[src/rtl/grid_pkg.sv]
// Shared definitions for the kitchen grid renderer and the compositor.
// Holds the object codes, the object palette, the fixed colours used by the
// tile shader, the grid geometry, and a helper that maps a code to its colour.
package grid_pkg;

    // Grid geometry
    localparam int GRID_X0   = 112;
    localparam int GRID_Y0   = 112;
    localparam int CELL_LOG2 = 5;
    localparam int COLS      = 8;
    localparam int ROWS      = 13;

    // Last pixel column/row that still lies inside the grid
    localparam logic [10:0] GRID_X_FIRST = 11'(GRID_X0);
    localparam logic [10:0] GRID_X_LAST  = 11'(GRID_X0 + (COLS << CELL_LOG2) - 1);
    localparam logic [9:0]  GRID_Y_FIRST = 10'(GRID_Y0);
    localparam logic [9:0]  GRID_Y_LAST  = 10'(GRID_Y0 + (ROWS << CELL_LOG2) - 1);

    typedef enum logic [3:0] {
        G_EMPTY         = 4'd0,
        G_ONION_WHOLE   = 4'd1,
        G_ONION_CHOPPED = 4'd2,
        G_BOWL_EMPTY    = 4'd3,
        G_BOWL_FULL     = 4'd4,
        G_POT_EMPTY     = 4'd5,
        G_POT_RAW       = 4'd6,
        G_POT_COOKED    = 4'd7,
        G_FIRE          = 4'd8,
        G_POT_FIRE      = 4'd9,
        G_EXTINGUISHER  = 4'd10
    } obj_code_t;

    // Object palette (RGB444)
    localparam logic [11:0] C_ONION_WHOLE   = 12'hF8F;
    localparam logic [11:0] C_ONION_CHOPPED = 12'hFCF;
    localparam logic [11:0] C_BOWL_EMPTY    = 12'hFFF;
    localparam logic [11:0] C_BOWL_FULL     = 12'hFA0;
    localparam logic [11:0] C_POT_EMPTY     = 12'h888;
    localparam logic [11:0] C_POT_RAW       = 12'h8A8;
    localparam logic [11:0] C_POT_COOKED    = 12'hA60;
    localparam logic [11:0] C_EXTINGUISHER  = 12'hF00;
    localparam logic [11:0] C_FIRE_A        = 12'hF00;
    localparam logic [11:0] C_FIRE_B        = 12'hF80;

    // Tile furniture
    localparam logic [11:0] C_BAR           = 12'h0F0;
    localparam logic [11:0] C_BORDER        = 12'h444;
    localparam logic [11:0] C_COUNTER       = 12'h864;

    // Colour of a defined object; blink selects the alternate flame colour.
    function automatic logic [11:0] obj_color(input logic [3:0] code, input logic blink);
        logic [11:0] c;
        case (code)
            G_ONION_WHOLE:   c = C_ONION_WHOLE;
            G_ONION_CHOPPED: c = C_ONION_CHOPPED;
            G_BOWL_EMPTY:    c = C_BOWL_EMPTY;
            G_BOWL_FULL:     c = C_BOWL_FULL;
            G_POT_EMPTY:     c = C_POT_EMPTY;
            G_POT_RAW:       c = C_POT_RAW;
            G_POT_COOKED:    c = C_POT_COOKED;
            G_FIRE,
            G_POT_FIRE:      c = blink ? C_FIRE_B : C_FIRE_A;
            G_EXTINGUISHER:  c = C_EXTINGUISHER;
            default:         c = C_COUNTER;
        endcase
        return c;
    endfunction

endpackage

[src/rtl/grid_tile_renderer_tile_shader.sv]
// Combinational colour of one pixel inside a grid cell.
// Ports:
//   code  - object code of the cell
//   t     - cook/chop progress 0..15
//   ox/oy - pixel offset within the 32x32 cell
//   blink - flame colour select
//   color - RGB444 result (border/background when nothing else covers it)
module tile_shader
    import grid_pkg::*;
(
    input  logic [3:0]  code,
    input  logic [3:0]  t,
    input  logic [4:0]  ox,
    input  logic [4:0]  oy,
    input  logic        blink,
    output logic [11:0] color
);

    logic [4:0] adx;
    logic [4:0] ady;
    logic [9:0] dist2;
    logic [5:0] bar_end;
    logic       in_bar;
    logic       known;
    logic       round_obj;
    logic       in_circle;
    logic       in_square;
    logic       in_obj;

    always_comb begin
        adx       = (ox >= 5'd16) ? (ox - 5'd16) : (5'd16 - ox);
        ady       = (oy >= 5'd16) ? (oy - 5'd16) : (5'd16 - oy);
        dist2     = ({5'd0, adx} * {5'd0, adx}) + ({5'd0, ady} * {5'd0, ady});

        // Bar covers ox in [2, 2+2t); 6 bits so t=15 reaches 32 exclusive.
        bar_end   = 6'd2 + {1'b0, t, 1'b0};
        in_bar    = (t != 4'd0) && ((oy == 5'd28) || (oy == 5'd29))
                    && (ox >= 5'd2) && ({1'b0, ox} < bar_end);

        // Codes 11..15 are undefined and fall through to the background.
        known     = (code != G_EMPTY) && (code <= G_EXTINGUISHER);
        round_obj = (code == G_ONION_WHOLE) || (code == G_ONION_CHOPPED);
        in_circle = (dist2 <= 10'd100);
        in_square = (ox >= 5'd6) && (ox <= 5'd25) && (oy >= 5'd6) && (oy <= 5'd25);
        in_obj    = known && (round_obj ? in_circle : in_square);

        if (in_bar)
            color = C_BAR;
        else if (in_obj)
            color = obj_color(code, blink);
        else if ((ox == 5'd0) || (oy == 5'd0))
            color = C_BORDER;
        else
            color = C_COUNTER;
    end

endmodule

[src/rtl/grid_tile_renderer.sv]
// Pipelined pixel source for the kitchen grid (3-cycle latency).
// S1 locates the pixel in the grid, S2 fetches the cell's object code and
// timer, S3 shades the pixel. Sync and blank ride along the same pipeline.
// Ports:
//   clock, reset           - pixel clock, async active-high reset
//   hcount, vcount         - current XVGA pixel position
//   hsync, vsync, blank    - XVGA timing (syncs active low)
//   object_grid, time_grid - per-cell object code / progress, [col][row]
//   pixel_out              - RGB444 grid pixel, 0 outside grid or in blank
//   in_grid_out            - pixel lies inside the grid area
//   hsync_out, vsync_out, blank_out - timing delayed 3 cycles
module grid_tile_renderer
    import grid_pkg::*;
(
    input  logic                   clock,
    input  logic                   reset,
    input  logic [10:0]            hcount,
    input  logic [9:0]             vcount,
    input  logic                   hsync,
    input  logic                   vsync,
    input  logic                   blank,
    input  logic [7:0][12:0][3:0]  object_grid,
    input  logic [7:0][12:0][3:0]  time_grid,
    output logic [11:0]            pixel_out,
    output logic                   in_grid_out,
    output logic                   hsync_out,
    output logic                   vsync_out,
    output logic                   blank_out
);

    // S1 combinational locate
    logic        in_grid;
    logic [10:0] hx;
    logic [10:0] vy;
    logic        unused_bits;

    always_comb begin
        in_grid = (hcount >= GRID_X_FIRST) && (hcount <= GRID_X_LAST)
                  && (vcount >= GRID_Y_FIRST) && (vcount <= GRID_Y_LAST);
        hx      = hcount - GRID_X_FIRST;
        vy      = {1'b0, vcount} - {1'b0, GRID_Y_FIRST};
    end

    // Offsets inside the grid never exceed 255 x 415.
    assign unused_bits = ^{hx[10:8], vy[10:9]};

    logic [2:0]  s1_col;
    logic [3:0]  s1_row;
    logic [4:0]  s1_ox, s1_oy;
    logic        s1_in_grid, s1_hsync, s1_vsync, s1_blank;

    always_ff @(posedge clock or posedge reset) begin
        if (reset) begin
            s1_col     <= '0;
            s1_row     <= '0;
            s1_ox      <= '0;
            s1_oy      <= '0;
            s1_in_grid <= 1'b0;
            s1_hsync   <= 1'b1;
            s1_vsync   <= 1'b1;
            s1_blank   <= 1'b1;
        end else begin
            // Out-of-grid positions are zeroed so they can never index past the arrays.
            s1_col     <= in_grid ? hx[7:5] : 3'd0;
            s1_row     <= in_grid ? vy[8:5] : 4'd0;
            s1_ox      <= in_grid ? hx[4:0] : 5'd0;
            s1_oy      <= in_grid ? vy[4:0] : 5'd0;
            s1_in_grid <= in_grid;
            s1_hsync   <= hsync;
            s1_vsync   <= vsync;
            s1_blank   <= blank;
        end
    end

    // S2 fetch
    logic [3:0]  s2_code, s2_t;
    logic [4:0]  s2_ox, s2_oy;
    logic        s2_in_grid, s2_hsync, s2_vsync, s2_blank;

    always_ff @(posedge clock or posedge reset) begin
        if (reset) begin
            s2_code    <= '0;
            s2_t       <= '0;
            s2_ox      <= '0;
            s2_oy      <= '0;
            s2_in_grid <= 1'b0;
            s2_hsync   <= 1'b1;
            s2_vsync   <= 1'b1;
            s2_blank   <= 1'b1;
        end else begin
            s2_code    <= s1_in_grid ? object_grid[s1_col][s1_row] : 4'd0;
            s2_t       <= s1_in_grid ? time_grid[s1_col][s1_row]   : 4'd0;
            s2_ox      <= s1_ox;
            s2_oy      <= s1_oy;
            s2_in_grid <= s1_in_grid;
            s2_hsync   <= s1_hsync;
            s2_vsync   <= s1_vsync;
            s2_blank   <= s1_blank;
        end
    end

    // Frame counter for the flame animation, advanced on vsync falling edges
    logic [7:0] frame_count;
    logic       vsync_prev;

    always_ff @(posedge clock or posedge reset) begin
        if (reset) begin
            frame_count <= '0;
            vsync_prev  <= 1'b1;
        end else begin
            vsync_prev <= vsync;
            if (vsync_prev && !vsync)
                frame_count <= frame_count + 8'd1;
        end
    end

    // S3 shade
    logic [11:0] shade;

    tile_shader u_tile_shader (
        .code  (s2_code),
        .t     (s2_t),
        .ox    (s2_ox),
        .oy    (s2_oy),
        .blink (frame_count[3]),
        .color (shade)
    );

    always_ff @(posedge clock or posedge reset) begin
        if (reset) begin
            pixel_out   <= '0;
            in_grid_out <= 1'b0;
            hsync_out   <= 1'b1;
            vsync_out   <= 1'b1;
            blank_out   <= 1'b1;
        end else begin
            pixel_out   <= (s2_blank || !s2_in_grid) ? 12'h000 : shade;
            in_grid_out <= s2_in_grid;
            hsync_out   <= s2_hsync;
            vsync_out   <= s2_vsync;
            blank_out   <= s2_blank;
        end
    end

endmodule

[config.mk]
export PLATFORM = ihp-sg13g2
export DESIGN_NAME = grid_tile_renderer
export DESIGN_NICKNAME = d
export VERILOG_FILES = /design/src/rtl/grid_pkg.sv /design/src/rtl/grid_tile_renderer_tile_shader.sv /design/src/rtl/grid_tile_renderer.sv
export SDC_FILE = /design/constraint.sdc
export NUM_CORES = 1
export LEC_CHECK = 0
export BUFFER_PORTS_ARGS = -buffer_cell sg13g2_buf_4
export CORE_AREA = 25 25 275 278
export DETAILED_ROUTE_END_ITERATION = 7
export DIE_AREA = 0 0 300 303
export GPL_ROUTABILITY_DRIVEN = 0
export MAX_ROUTING_LAYER = Metal4
export PLACE_DENSITY_LB_ADDON = 0.05
export SYNTH_ARGS = -nofsm -noshare
export SYNTH_HDL_FRONTEND = slang
export SYNTH_SLANG_ARGS = --single-unit
[constraint.sdc]
create_clock -name clock -period 3.1 [get_ports clock]
set_input_delay 0.155 -clock clock [delete_from_list [all_inputs] [get_ports clock]]
set_output_delay 0.155 -clock clock [all_outputs]
set_load 0.02 [all_outputs]
After elaboration in Yosys (flattened, before gate mapping)
Cells that the tools add are included.
- register bits after elaboration: 67
- bits of input ports: 858
- output and inout bits: 16
- logic and storage cells: 107
- add/sub/neg operators: 9
- $mul: 2
- $lt $le $gt $ge: 16
- equality and inequality tests: 12
- mux-type cells: 23
- reductions and logical operators: 23
- operator list (cell ; count):
    52-bit binary-select mux with 3-bit select ; 2
    12-bit one-hot mux with 9 select lines ; 1
    52-bit 2-to-1 mux ; 2
    12-bit 2-to-1 mux ; 4
    4-bit binary-select mux with 4-bit select ; 2
    5-bit by 5-bit multiplier with 10-bit output ; 2
    4-bit 2-to-1 mux ; 5
    5-bit 2-to-1 mux ; 4
    4-bit by 3-bit equality test with 1-bit output (second input constant) ; 4
    4-bit equality test (second input constant) ; 3
    1-bit logical AND ; 12
    11-bit by 7-bit >= comparator with 1-bit output (second input constant) ; 1
    11-bit by 9-bit <= comparator with 1-bit output (second input constant) ; 1
    10-bit adder ; 1
    5-bit equality test (second input constant) ; 2
    10-bit by 7-bit >= comparator with 1-bit output (second input constant) ; 1
    5-bit by 3-bit >= comparator with 1-bit output (second input constant) ; 2
    5-bit >= comparator (second input constant) ; 2
    10-bit <= comparator (second input constant) ; 1
    10-bit by 7-bit <= comparator with 1-bit output (second input constant) ; 1
    5-bit <= comparator (second input constant) ; 2
    5-bit logical NOT ; 2
    5-bit subtractor (first input constant) ; 2
    5-bit subtractor (second input constant) ; 2
    other kinds (18) ; 24

Logic depth before layout (Yosys ltp)
Gate-level depths: netlist (run 1).
- word-level depth: 10
- gate-level depth with buffers: 13
- depth with buffers taken out: 9

By module
From an unflattened synthesis (run 1), not the netlist that was laid out.
- cell total of the unflattened synthesis: 905
- area, all modules: 18478.7 um^2
- modules (own cells, without submodules) (module ; instances ; cells each ; area an instance (um^2) ; seq. area each (um^2)):
    grid_tile_renderer ; 1 ; 717 ; 16592.1 ; 3086.3
    tile_shader ; 1 ; 188 ; 1886.6 ; 0.0

Worst setup path before layout (run 1)
OpenSTA, ideal clock, no wires.
- kind: flip-flop to flip-flop
- from: register s2_oy[4]
- to: register pixel_out[1]
- setup time: 0.119 ns
- data arrival time: 1.596 ns
- data required time: 2.981 ns
- setup slack: 1.385 ns
- stages on the path, launching flop included: 14
- path buffers: 4
- clock period less this slack: 1.715 ns
- path through: dfrbpq_1 buf_16 buf_16 nor2b_1 a21o_1 a221oi_1 xnor2_1 nand4_1 and2_1 or3_1 buf_4 a221oi_1 buf_4 and3_1
- longest elaborated chain between the ends: 10
- elaborated cells between the ends (all ways): 22
- classes of those cells: 3 x add/sub; 1 x mul; 4 x order compare; 2 x eq/ne; 5 x mux; 7 x reduce/logical
- RTL lines (element ; line ; RTL):
    start: declaration ; grid_tile_renderer.sv:77 ; logic [4:0] s2_ox, s2_oy;
    start signal: assignment ; grid_tile_renderer.sv:94 ; s2_oy <= s1_oy;
    5-bit subtractor / 5-bit >= comparator (equally long branches) ; grid_tile_renderer_tile_shader.sv:32 ; ady = (oy >= 5'd16) ? (oy - 5'd16) : (5'd16 - oy);
    5-bit 2-to-1 mux ; grid_tile_renderer_tile_shader.sv:32 ;
    5-bit by 5-bit multiplier with 10-bit output ; grid_tile_renderer_tile_shader.sv:33 ; dist2 = ({5'd0, adx} * {5'd0, adx}) + ({5'd0, ady} * {5'd0, ady});
    10-bit adder ; grid_tile_renderer_tile_shader.sv:33 ;
    10-bit by 7-bit <= comparator with 1-bit output ; grid_tile_renderer_tile_shader.sv:43 ; in_circle = (dist2 <= 10'd100);
    1-bit 2-to-1 mux ; grid_tile_renderer_tile_shader.sv:45 ; in_obj = known && (round_obj ? in_circle : in_square);
    1-bit logical AND ; grid_tile_renderer_tile_shader.sv:45 ;
    12-bit 2-to-1 mux ; grid_tile_renderer_tile_shader.sv:49 ; else if (in_obj)
    12-bit 2-to-1 mux * ; grid_tile_renderer_tile_shader.sv:47 ; if (in_bar)
    12-bit 2-to-1 mux * ; grid_tile_renderer.sv:137 ; pixel_out <= (s2_blank || !s2_in_grid) ? 12'h000 : shade;
    end signal: assignment ; grid_tile_renderer.sv:137 ;
    end: declaration ; grid_tile_renderer.sv:24 ; output logic [11:0] pixel_out,
Mark *: on every way between the ends. The rest lies on a longest branch, timed or not.
A chain may end at the register's enable or synchronous reset.

Worst setup path in the final report (run 1)
- from: register s2_oy[4]
- to: register pixel_out[3]
Same word-level chain as after synthesis.

==> run metrics, run 1 <==
Final HPWL DP=101,000 µm; first-pass GRT wire length=141,000 µm; setup repair after global routing missed its margin=no; final setup vio count=0; count of endpoints failing hold in the final timing report=0; Core ar.=62,200 µm²; min-delay worst type=in -> reg; kind of critical path=reg -> reg; initial antenna violation count=0; status=finished with violations; pins over their fanout limit=1; dominant register cell in the synthesized netlist=sg13g2_dfrbpq_1; leftover overflow at the end of global routing=0; clock insertion delay at the later pin of the skew report=0.29 ns; worst slew pin tran=0.545 ns; number of well-tap cells placed=0; clock-pin slew of the registers on the worst-case setup and hold paths=0.03 ns; iteration count of the initial detailed-routing pass=5; initial cell density of the core=0.275; synthesized area per cell=22.7 µm²; post-route antenna net violation count=0; number of DRC markers after the initial detailed-route iteration=710; flip-flop and latch count after synthesis=62; largest net degree at the start of global routing=17; total of fill cells in the finished design=3,459; CTS tree=built; max-slew violation count=0; clock sinks=62; crit path DAT=2.27 ns; hold_ws=0.0178 ns; Seq/Total Area, Yosys=0.178; synthesis-to-finish area growth=79.0%; Logic pwr share=0.330; width of the chip=300 µm; DRC violations left=0; number of levels in the clock H-tree=4; number of instances in the synthesized netlist=753; input/output buffers=873; die height=303 µm; Max Root-Sink Buffers=2; io pins=874; Setup Total Neg Slack=0 ns; violated checks=max-fanout violations; routed via count divided by cell count=6.66; top fanout value on the critical path=6; post-layout util=0.492; total CTS buffers=17; post-synthesis instance area=17,100 µm²; post-synth cell types=33; switching share of power=0.186; leakage component of the power=2290 nW; DR vias=11,189; GRT Util Overall=0.210; Required @ worst endpoint=3.27 ns; critical path launch point type=register; placed cell area=29,700 µm²; Worst setup EP type=register; highest-count cells in the layout ignoring fill and taps=sg13g2_buf_4 (874), sg13g2_mux4_1 (250), sg13g2_buf_1 (113); Seq pwr share=0.349; Synth warnings=1; total power=0.00331 W; via count of the first global-routing pass=12,935; root buffer cell=sg13g2_buf_8; post-route clock period utilization=0.678; worst voltage drop across the vdd grid=0.00459 V; internal portion of total power=0.00269 W; Cell Rows=66; sum of routed wire length over all layers=108,000 µm; post-route cell area=30,600 µm²; headroom to the max-slew limit=0.783; part of the power in the clock network=0.320; Max-Cap Viols=0; Resized Gates After CTS=0; Die ar.=90,900 µm²; # diodes=0; post-DR wirelength/cell=64.6 µm; commonest non-fill, non-tap cell in the layout=sg13g2_buf_4; Post-CTS Setup Inserts=0; fraction of layout instances using a drive strength above 1=0.541; Fmax achieved=476 MHz; Final Net Count=2,537; final critical path time including I/O delays and setup=2.10 ns; final setup skew=0.00525 ns; post-synth net total=1,611; power spent charging and discharging nets=0.000618 W; power density cells=108 nW/µm²
==> worst paths after layout <==
| path | start | end | slack, ns | cells after the start |
|---|---|---|---|---|
| setup reg to reg | s2_oy[4]$_DFF_PP0_ | pixel_out[3]$_DFF_PP0_ | 1.0 | 11 |
| min in group asynchronous | reset | in_grid_out$_DFF_PP0_ | 0.22 | 2 |
| setup / recovery | s2_oy[4]$_DFF_PP0_ | pixel_out[3]$_DFF_PP0_ | 1.0 | 11 |
| hold reg to reg | s1_oy[1]$_DFF_PP0_ | s2_oy[1]$_DFF_PP0_ | 0.19 | 0 |
| max in group asynchronous | reset | s1_ox[0]$_DFF_PP0_ | 2.25 | 5 |
| hold / removal | vcount[1] | s1_oy[1]$_DFF_PP0_ | 0.02 | 2 |
==> flip-flops by register name, indices dropped and copies added (netlist names), 5 cells and up <==
name,count
s2_ox,5
pixel_out,11
s1_oy,5
s1_ox,5
s2_oy,5
==> area by class of cell <==
cell class,count,area (µm²),area share
sequential,62,3040,0.0993
inverter,22,125,0.00409
timing repair buffer,1009,13800,0.451
clock inverter,2,10.9,0.000356
multi-input combinational,567,12900,0.421
clock buffer,17,749,0.0245
==> worst max-delay path: stages, from the launching register on <==
cell,delay [ns]
sg13g2_dfrbpq_1,0.24
sg13g2_buf_1,0.14
sg13g2_buf_1,0.16
sg13g2_nor4_1,0.08
sg13g2_o21ai_1,0.20
sg13g2_o21ai_1,0.11
sg13g2_a221oi_1,0.21
sg13g2_nand2_1,0.13
sg13g2_a22oi_1,0.14
sg13g2_nor3_1,0.08
sg13g2_a221oi_1,0.32
sg13g2_and3_1,0.19
==> power groups by stage <==
stage	clock network [W]	logic (W)	registers, W
2_1_floorplan	0	0.000390	0.00115
3_3_place_gp	0	0.00107	0.00117
3_5_place_dp	0	0.00108	0.00117
4_1_cts	0.00107	0.00109	0.00116
5_1_grt	0.00112	0.00115	0.00116
6_report	0.00106	0.00109	0.00116
==> cells by family after synthesis <==
family | Yosys count | synth area share
compound gates | 96 | 0.0584
mux | 283 | 0.593
xor+xnor | 19 | 0.0161
flops | 62 | 0.178
buf+inv | 124 | 0.0688
simple gates | 169 | 0.0861
==> layer usage <==
layer,global-route usage,wire [µm],up-vias
Metal2,0.338,51900,5670
Metal4,0.00126,2200,0
Metal1,-,-,5304
Metal3,0.275,54400,215
Metal5,-,0,-
==> synth_stat cells (9+ instances only) <==
master,count,area [µm²]
sg13g2_nand2_1,28,203
sg13g2_a22oi_1,17,184
sg13g2_dfrbpq_1,62,3040
sg13g2_xnor2_1,13,189
sg13g2_buf_1,45,327
sg13g2_nor2b_1,9,81.6
sg13g2_nand3_1,14,127
sg13g2_mux4_1,250,9530
sg13g2_buf_2,41,372
sg13g2_nor3_1,10,90.7
sg13g2_mux2_1,33,599
sg13g2_nor2_1,39,283
sg13g2_a221oi_1,15,218
sg13g2_and2_1,24,218
sg13g2_inv_1,19,103
sg13g2_o21ai_1,29,263
sg13g2_buf_4,10,145
sg13g2_a21oi_1,31,281
sg13g2_nand2b_1,19,172
==> metrics by stage <==
stage          cells  worst slack [ns]
2_1_floorplan    753              1.38
3_3_place_gp    1651              1.07
3_5_place_dp    1651              1.03
4_1_cts         1673              1.03
5_1_grt         1679             0.801
6_report        1679              1.00
==> what timing repair did <==
action                     in CTS  in global routing
setup endpoints to repair       0                  0
hold buffers                    3                  6
hold endpoints to repair        3                  6
Note: power is estimated with default switching activity, not from simulation.
==> run 2: changes to the inputs <==
--- a/config.mk
+++ b/config.mk
@@ -6,9 +6,9 @@
 export NUM_CORES = 1
 export LEC_CHECK = 0
 export BUFFER_PORTS_ARGS = -buffer_cell sg13g2_buf_4
-export CORE_AREA = 25 25 275 278
+export CORE_AREA = 25 25 276 279
 export DETAILED_ROUTE_END_ITERATION = 7
-export DIE_AREA = 0 0 300 303
+export DIE_AREA = 0 0 301 304
 export GPL_ROUTABILITY_DRIVEN = 0
 export MAX_ROUTING_LAYER = Metal4
 export PLACE_DENSITY_LB_ADDON = 0.05
==> constraint.sdc (replaced) <==
create_clock -name clock -period 2 [get_ports clock]
set_input_delay 0.1 -clock clock [delete_from_list [all_inputs] [get_ports clock]]
set_output_delay 0.1 -clock clock [all_outputs]
set_load 0.02 [all_outputs]
==> run 2 against run 1 <==
Effect of this change:
- the run still ends with max-fanout violations unresolved
- register-to-register slack got worse by 0.82 ns
- non-clock buffer count increased by 23
- setup slack got worse by 0.82 ns
- final area up 2.6%
- first-iteration DRC count is 1.5% higher
- clock power up 55%
- die area up 0.66%
==> run metrics, run 2 (synthesis results as in run 1) <==
status=finished with violations; violated checks=max-fanout violations; DRC violations left=0; routed via count divided by cell count=6.56; worst slew pin tran=0.442 ns; hold_ws=0.0134 ns; kind of critical path=reg -> reg; post-route Metal2 wirelength=53,200 µm; post-route cell area=31,400 µm²; setup repair after global routing missed its margin=no; input/output buffers=873; leakage component of the power=2290 nW; min-delay worst type=in -> reg; synthesis-to-finish area growth=83.6%; register containing the most flip-flops in the final layout=pixel_out; Max Root-Sink Buffers=2; Cell Rows=66; number of well-tap cells placed=0; largest net degree at the start of global routing=17; Largest register FFs=11; CTS tree=built; fraction of layout instances using a drive strength above 1=0.563; cell at the slowest stage of the critical path=sg13g2_dfrbpq_1; count of endpoints failing hold in the final timing report=0; final setup vio count=0; critical path launch point type=register; non-filler cells in the finished layout=1,702; instance count after placement with tap cells included=1,670; post-route antenna net violation count=0; worst slack at placement=0.194 ns; Worst setup EP type=register; clock-pin slew of the registers on the worst-case setup and hold paths=0.03 ns; Cell Chain, Critical Path=buf_1 > inv_2 > nor4_1 > nand2b_1 > xnor2_1 > xor2_1 > nor4_1 > or4_1 > a221oi_1 > buf_1 > and3_1; commonest non-fill, non-tap cell in the layout=sg13g2_buf_4; leftover overflow at the end of global routing=0; clock insertion delay at the later pin of the skew report=0.29 ns; placed cell area=30,400 µm²; worst voltage drop across the vdd grid=0.0255 V; Setup Total Neg Slack=0 ns; slack of the critical path=0.180 ns; total length of routed Metal4 wires=1880 µm; post-route clock period utilization=0.910; GRT Util Overall=0.211; final critical path time including I/O delays and setup=1.82 ns; pins over their fanout limit=1; clock sinks=62; io pins=874; Required @ worst endpoint=2.17 ns; Resized Gates After CTS=0; # diodes=0; final setup skew=0.00526 ns; power density cells=164 nW/µm²; total CTS buffers=17; largest delay contributor family on the critical path=simple AND/OR/NAND/NOR gates; Final Net Count=2,560; die height=304 µm; Die ar.=91,500 µm²; iteration count of the initial detailed-routing pass=4; crit path DAT=1.99 ns; sum of routed wire length over all layers=110,000 µm; DR vias=11,170; Core ar.=62,500 µm²; via count of the first global-routing pass=13,032; number of levels in the clock H-tree=4; delay of the slowest critical-path stage=0.24 ns; Max-Cap Viols=0; width of the chip=301 µm; post-DR wirelength/cell=64.5 µm; max-slew violation count=0; routed length on Metal3=54,800 µm; initial cell density of the core=0.273; Fmax achieved=550 MHz; headroom to the max-slew limit=0.824; root buffer cell=sg13g2_buf_8; number of DRC markers after the initial detailed-route iteration=721; critical path buffer and inverter count=3; top fanout value on the critical path=7; highest-count cells in the layout ignoring fill and taps=sg13g2_buf_4 (885), sg13g2_mux4_1 (250), sg13g2_buf_1 (82); Final HPWL DP=102,000 µm; first-pass GRT wire length=142,000 µm; initial antenna violation count=0
[run 2: changes by cell type in the layout (fill, tap and decap cells not counted)]
cell                  change
sg13g2_buf_8             +22
sg13g2_buf_1             -31
sg13g2_buf_4             +11
sg13g2_buf_16             +3
sg13g2_buf_2             +14
sg13g2_dlygate4sd3_1      +4
[run 2: worst paths after layout]
path | end | cells after the start | slack, ns | startpoint
hold / removal | s1_col[0]$_DFF_PP0_ | 3 | 0.01 | hcount[5]
max in group asynchronous | s2_t[2]$_DFF_PP0_ | 4 | 1.26 | reset
hold reg to reg | s2_ox[1]$_DFF_PP0_ | 0 | 0.19 | s1_ox[1]$_DFF_PP0_
min in group asynchronous | s2_ox[4]$_DFF_PP0_ | 2 | 0.21 | reset
setup reg to reg | pixel_out[1]$_DFF_PP0_ | 11 | 0.18 | s2_oy[2]$_DFF_PP0_
setup / recovery | pixel_out[1]$_DFF_PP0_ | 11 | 0.18 | s2_oy[2]$_DFF_PP0_
[run 2: final cells by class]
type                            instances  area (µm²)
Inverter                               22         125
Fill cell                            3450       31100
Timing Repair Buffer                 1032       14600
Multi-Input combinational cell        567       12900
Clock inverter                          2        10.9
Clock buffer                           17         749
Sequential cell                        62        3040
[run 2: metal layers]
layer   share of wire  GRT usage
Metal2           0.48      0.341
Metal3           0.50      0.276
Metal5              0          -
Metal4          0.017   0.000788
[run 2: timing repair]
item | in CTS | in global routing
setup buffers | 0 | 0
hold endpoints to repair | 13 | 0
hold buffers | 13 | 0
setup endpoints to repair | 0 | 0
[run 2: metrics by stage]
| stage | total power [W] | util |
|---|---|---|
| floorplan | 0.00239 | - |
| global placement | 0.00348 | 0.486 |
| detailed placement | 0.00350 | 0.486 |
| CTS | 0.00518 | 0.502 |
| global route | 0.00533 | 0.502 |
| finish | 0.00515 | 0.502 |
[run 2: worst reg2reg max path, delay by kind of cell (launching register included)]
| kind | cells | stage delay [ns] |
|---|---|---|
| AND/OR/NAND/NOR | 5 | 0.66 |
| buffers and inverters | 3 | 0.36 |
| XOR/XNOR | 2 | 0.28 |
| flip-flops | 1 | 0.24 |
| AO/OA/AOI/OAI | 1 | 0.16 |
[run 2: where the power goes]
group	switching, W	total [W]	internal [W]
combinational	0.000472	0.00171	0.00124
clock	0.000443	0.00164	0.00120
sequential	0.0000368	0.00180	0.00176
total	0.000951	0.00515	0.00420
==> run 3: changes to the inputs <==
--- a/config.mk
+++ b/config.mk
@@ -10,8 +10,8 @@
 export DETAILED_ROUTE_END_ITERATION = 7
 export DIE_AREA = 0 0 301 304
 export GPL_ROUTABILITY_DRIVEN = 0
-export MAX_ROUTING_LAYER = Metal4
 export PLACE_DENSITY_LB_ADDON = 0.05
+export SETUP_SLACK_MARGIN = 0.5
 export SYNTH_ARGS = -nofsm -noshare
 export SYNTH_HDL_FRONTEND = slang
 export SYNTH_SLANG_ARGS = --single-unit
==> run 3 against run 2 <==
Effect of this change:
- the flow still finishes with violations (max-fanout violations)
- clock power barely moved
- maximum frequency is 4.4% higher
- utilization rose by 1.6 points
- sequential share of layout area fell by 0.25 points
- sequential power about the same
- hold slack improved by 0.0026 ns
- combinational power up 3%
- first-iteration DRC count grew 3.2%
- final area increased by 3.1%
- clock-buffer cell count stayed put
- clock skew increased by 0.0023 ns
- highest routed layer is now Metal5
==> run metrics, run 3 (synthesis results as in run 1) <==
largest delay contributor family on the critical path=simple AND/OR/NAND/NOR gates; Setup Total Neg Slack=0 ns; worst voltage drop across the vdd grid=0.00669 V; Cell Chain, Critical Path=buf_1 > nand2b_1 > mux2_1 > xnor2_1 > xor2_1 > nor4_1 > or4_1 > a221oi_1 > buf_2 > and3_1; initial cell density of the core=0.273; pins over their fanout limit=1; critical path buffer and inverter count=2; fraction of layout instances using a drive strength above 1=0.586; DRC violations left=0; total length of routed Metal4 wires=5300 µm; final setup vio count=0; register containing the most flip-flops in the final layout=pixel_out; worst slew pin tran=0.314 ns; Max-Cap Viols=0; number of levels in the clock H-tree=4; instance count after placement with tap cells included=1,677; number of well-tap cells placed=0; crit path DAT=1.92 ns; clock sinks=62; leakage component of the power=2260 nW; critical path launch point type=register; clock insertion delay at the later pin of the skew report=0.30 ns; sum of routed wire length over all layers=118,000 µm; synthesis-to-finish area growth=89.3%; Largest register FFs=11; post-route antenna net violation count=0; non-filler cells in the finished layout=1,743; GRT Util Overall=0.164; Worst setup EP type=register; Required @ worst endpoint=2.18 ns; kind of critical path=reg -> reg; power density cells=161 nW/µm²; Core ar.=62,500 µm²; final setup skew=0.00758 ns; Cell Rows=66; clock-pin slew of the registers on the worst-case setup and hold paths=0.03 ns; top fanout value on the critical path=7; die height=304 µm; first-pass GRT wire length=149,000 µm; Max Root-Sink Buffers=2; Final HPWL DP=108,000 µm; status=finished with violations; Die ar.=91,500 µm²; post-route cell area=32,300 µm²; headroom to the max-slew limit=0.875; violated checks=max-fanout violations; setup repair after global routing missed its margin=yes; count of endpoints failing hold in the final timing report=0; initial antenna violation count=0; input/output buffers=873; iteration count of the initial detailed-routing pass=4; min-delay worst type=in -> reg; width of the chip=301 µm; final critical path time including I/O delays and setup=1.74 ns; routed length on Metal3=57,000 µm; max-slew violation count=0; DR vias=11,903; highest-count cells in the layout ignoring fill and taps=sg13g2_buf_4 (886), sg13g2_mux4_1 (250), sg13g2_buf_1 (81); root buffer cell=sg13g2_buf_8; leftover overflow at the end of global routing=0; Final Net Count=2,601; total of fill cells in the finished design=3,380; commonest non-fill, non-tap cell in the layout=sg13g2_buf_4; delay of the slowest critical-path stage=0.26 ns; via count of the first global-routing pass=13,307; number of DRC markers after the initial detailed-route iteration=744; Fmax achieved=574 MHz; post-route Metal2 wirelength=53,400 µm; post-DR wirelength/cell=67.5 µm; cell at the slowest stage of the critical path=sg13g2_dfrbpq_1; total CTS buffers=17; placed cell area=30,300 µm²; # diodes=0; routed via count divided by cell count=6.83; largest net degree at the start of global routing=17; post-route clock period utilization=0.871; io pins=874; CTS tree=built
[run 3: final cells by class]
cell class | instances | area [µm²] | area share
Clock inverter | 2 | 10.9 | 0.000337
Timing Repair Buffer | 1073 | 15500 | 0.478
Multi-Input combinational cell | 567 | 12900 | 0.400
Sequential cell | 62 | 3050 | 0.0944
Inverter | 22 | 125 | 0.00387
Clock buffer | 17 | 749 | 0.0232
[run 3: repair_timing]
action	CTS	global route
hold endpoints to repair	15	0
setup buffers	26	6
pin swaps	19	18
hold buffers	15	0
gates resized for setup	83	31
endpoints found under the setup margin	16	16
[run 3: layer usage]
metal,up-vias,part of all wire,track usage
Metal3,403,0.48,0.291
Metal2,5996,0.45,0.344
Metal4,56,0.045,0.0173
Metal5,-,0.016,0.00848
Metal1,5448,-,-
[run 3: per-stage QoR]
| stage | utilization | hold slack (ns) | setup WS [ns] | total power [W] |
|---|---|---|---|---|
| 2_1_floorplan | - | 0.151 | 0.285 | 0.00240 |
| 3_3_place_gp | 0.485 | 0.185 | 0.157 | 0.00348 |
| 3_5_place_dp | 0.485 | 0.184 | -0.0535 | 0.00350 |
| 4_1_cts | 0.513 | 0.00552 | 0.307 | 0.00522 |
| 5_1_grt | 0.517 | 0.00306 | 0.145 | 0.00538 |
| 6_report | 0.517 | 0.0160 | 0.258 | 0.00520 |
[run 3: final timing paths]
kind                                    startpoint                endpoint  slack, ns  cells past startpoint
worst max-delay path            s2_ox[3]$_DFF_PP0_  pixel_out[1]$_DFF_PP0_       0.26                     10
worst min-delay path                     vcount[7]     s1_row[2]$_DFF_PP0_       0.02                      3
worst max register to register  s2_ox[3]$_DFF_PP0_  pixel_out[1]$_DFF_PP0_       0.26                     10
worst min register to register  s1_ox[2]$_DFF_PP0_      s2_ox[2]$_DFF_PP0_       0.19                      0
max in group asynchronous                    reset      s2_ox[3]$_DFF_PP0_       1.35                      4
min in group asynchronous                    reset      s2_oy[4]$_DFF_PP0_       0.12                      2
[run 3: worst reg2reg max path, stage by stage, from the launching register on]
cell             delay (ns)
sg13g2_dfrbpq_1        0.26
sg13g2_buf_1           0.13
sg13g2_nand2b_1        0.06
sg13g2_mux2_1          0.16
sg13g2_xnor2_1         0.15
sg13g2_xor2_1          0.16
sg13g2_nor4_1          0.07
sg13g2_or4_1           0.23
sg13g2_a221oi_1        0.16
sg13g2_buf_2           0.13
sg13g2_and3_1          0.12
[run 3: report_power, final]
part | internal [W] | total [W] | switching (W)
Sequential | 0.00176 | 0.00179 | 0.0000338
Combinational | 0.00127 | 0.00176 | 0.000488
Clock | 0.00120 | 0.00165 | 0.000450
Total | 0.00423 | 0.00520 | 0.000972
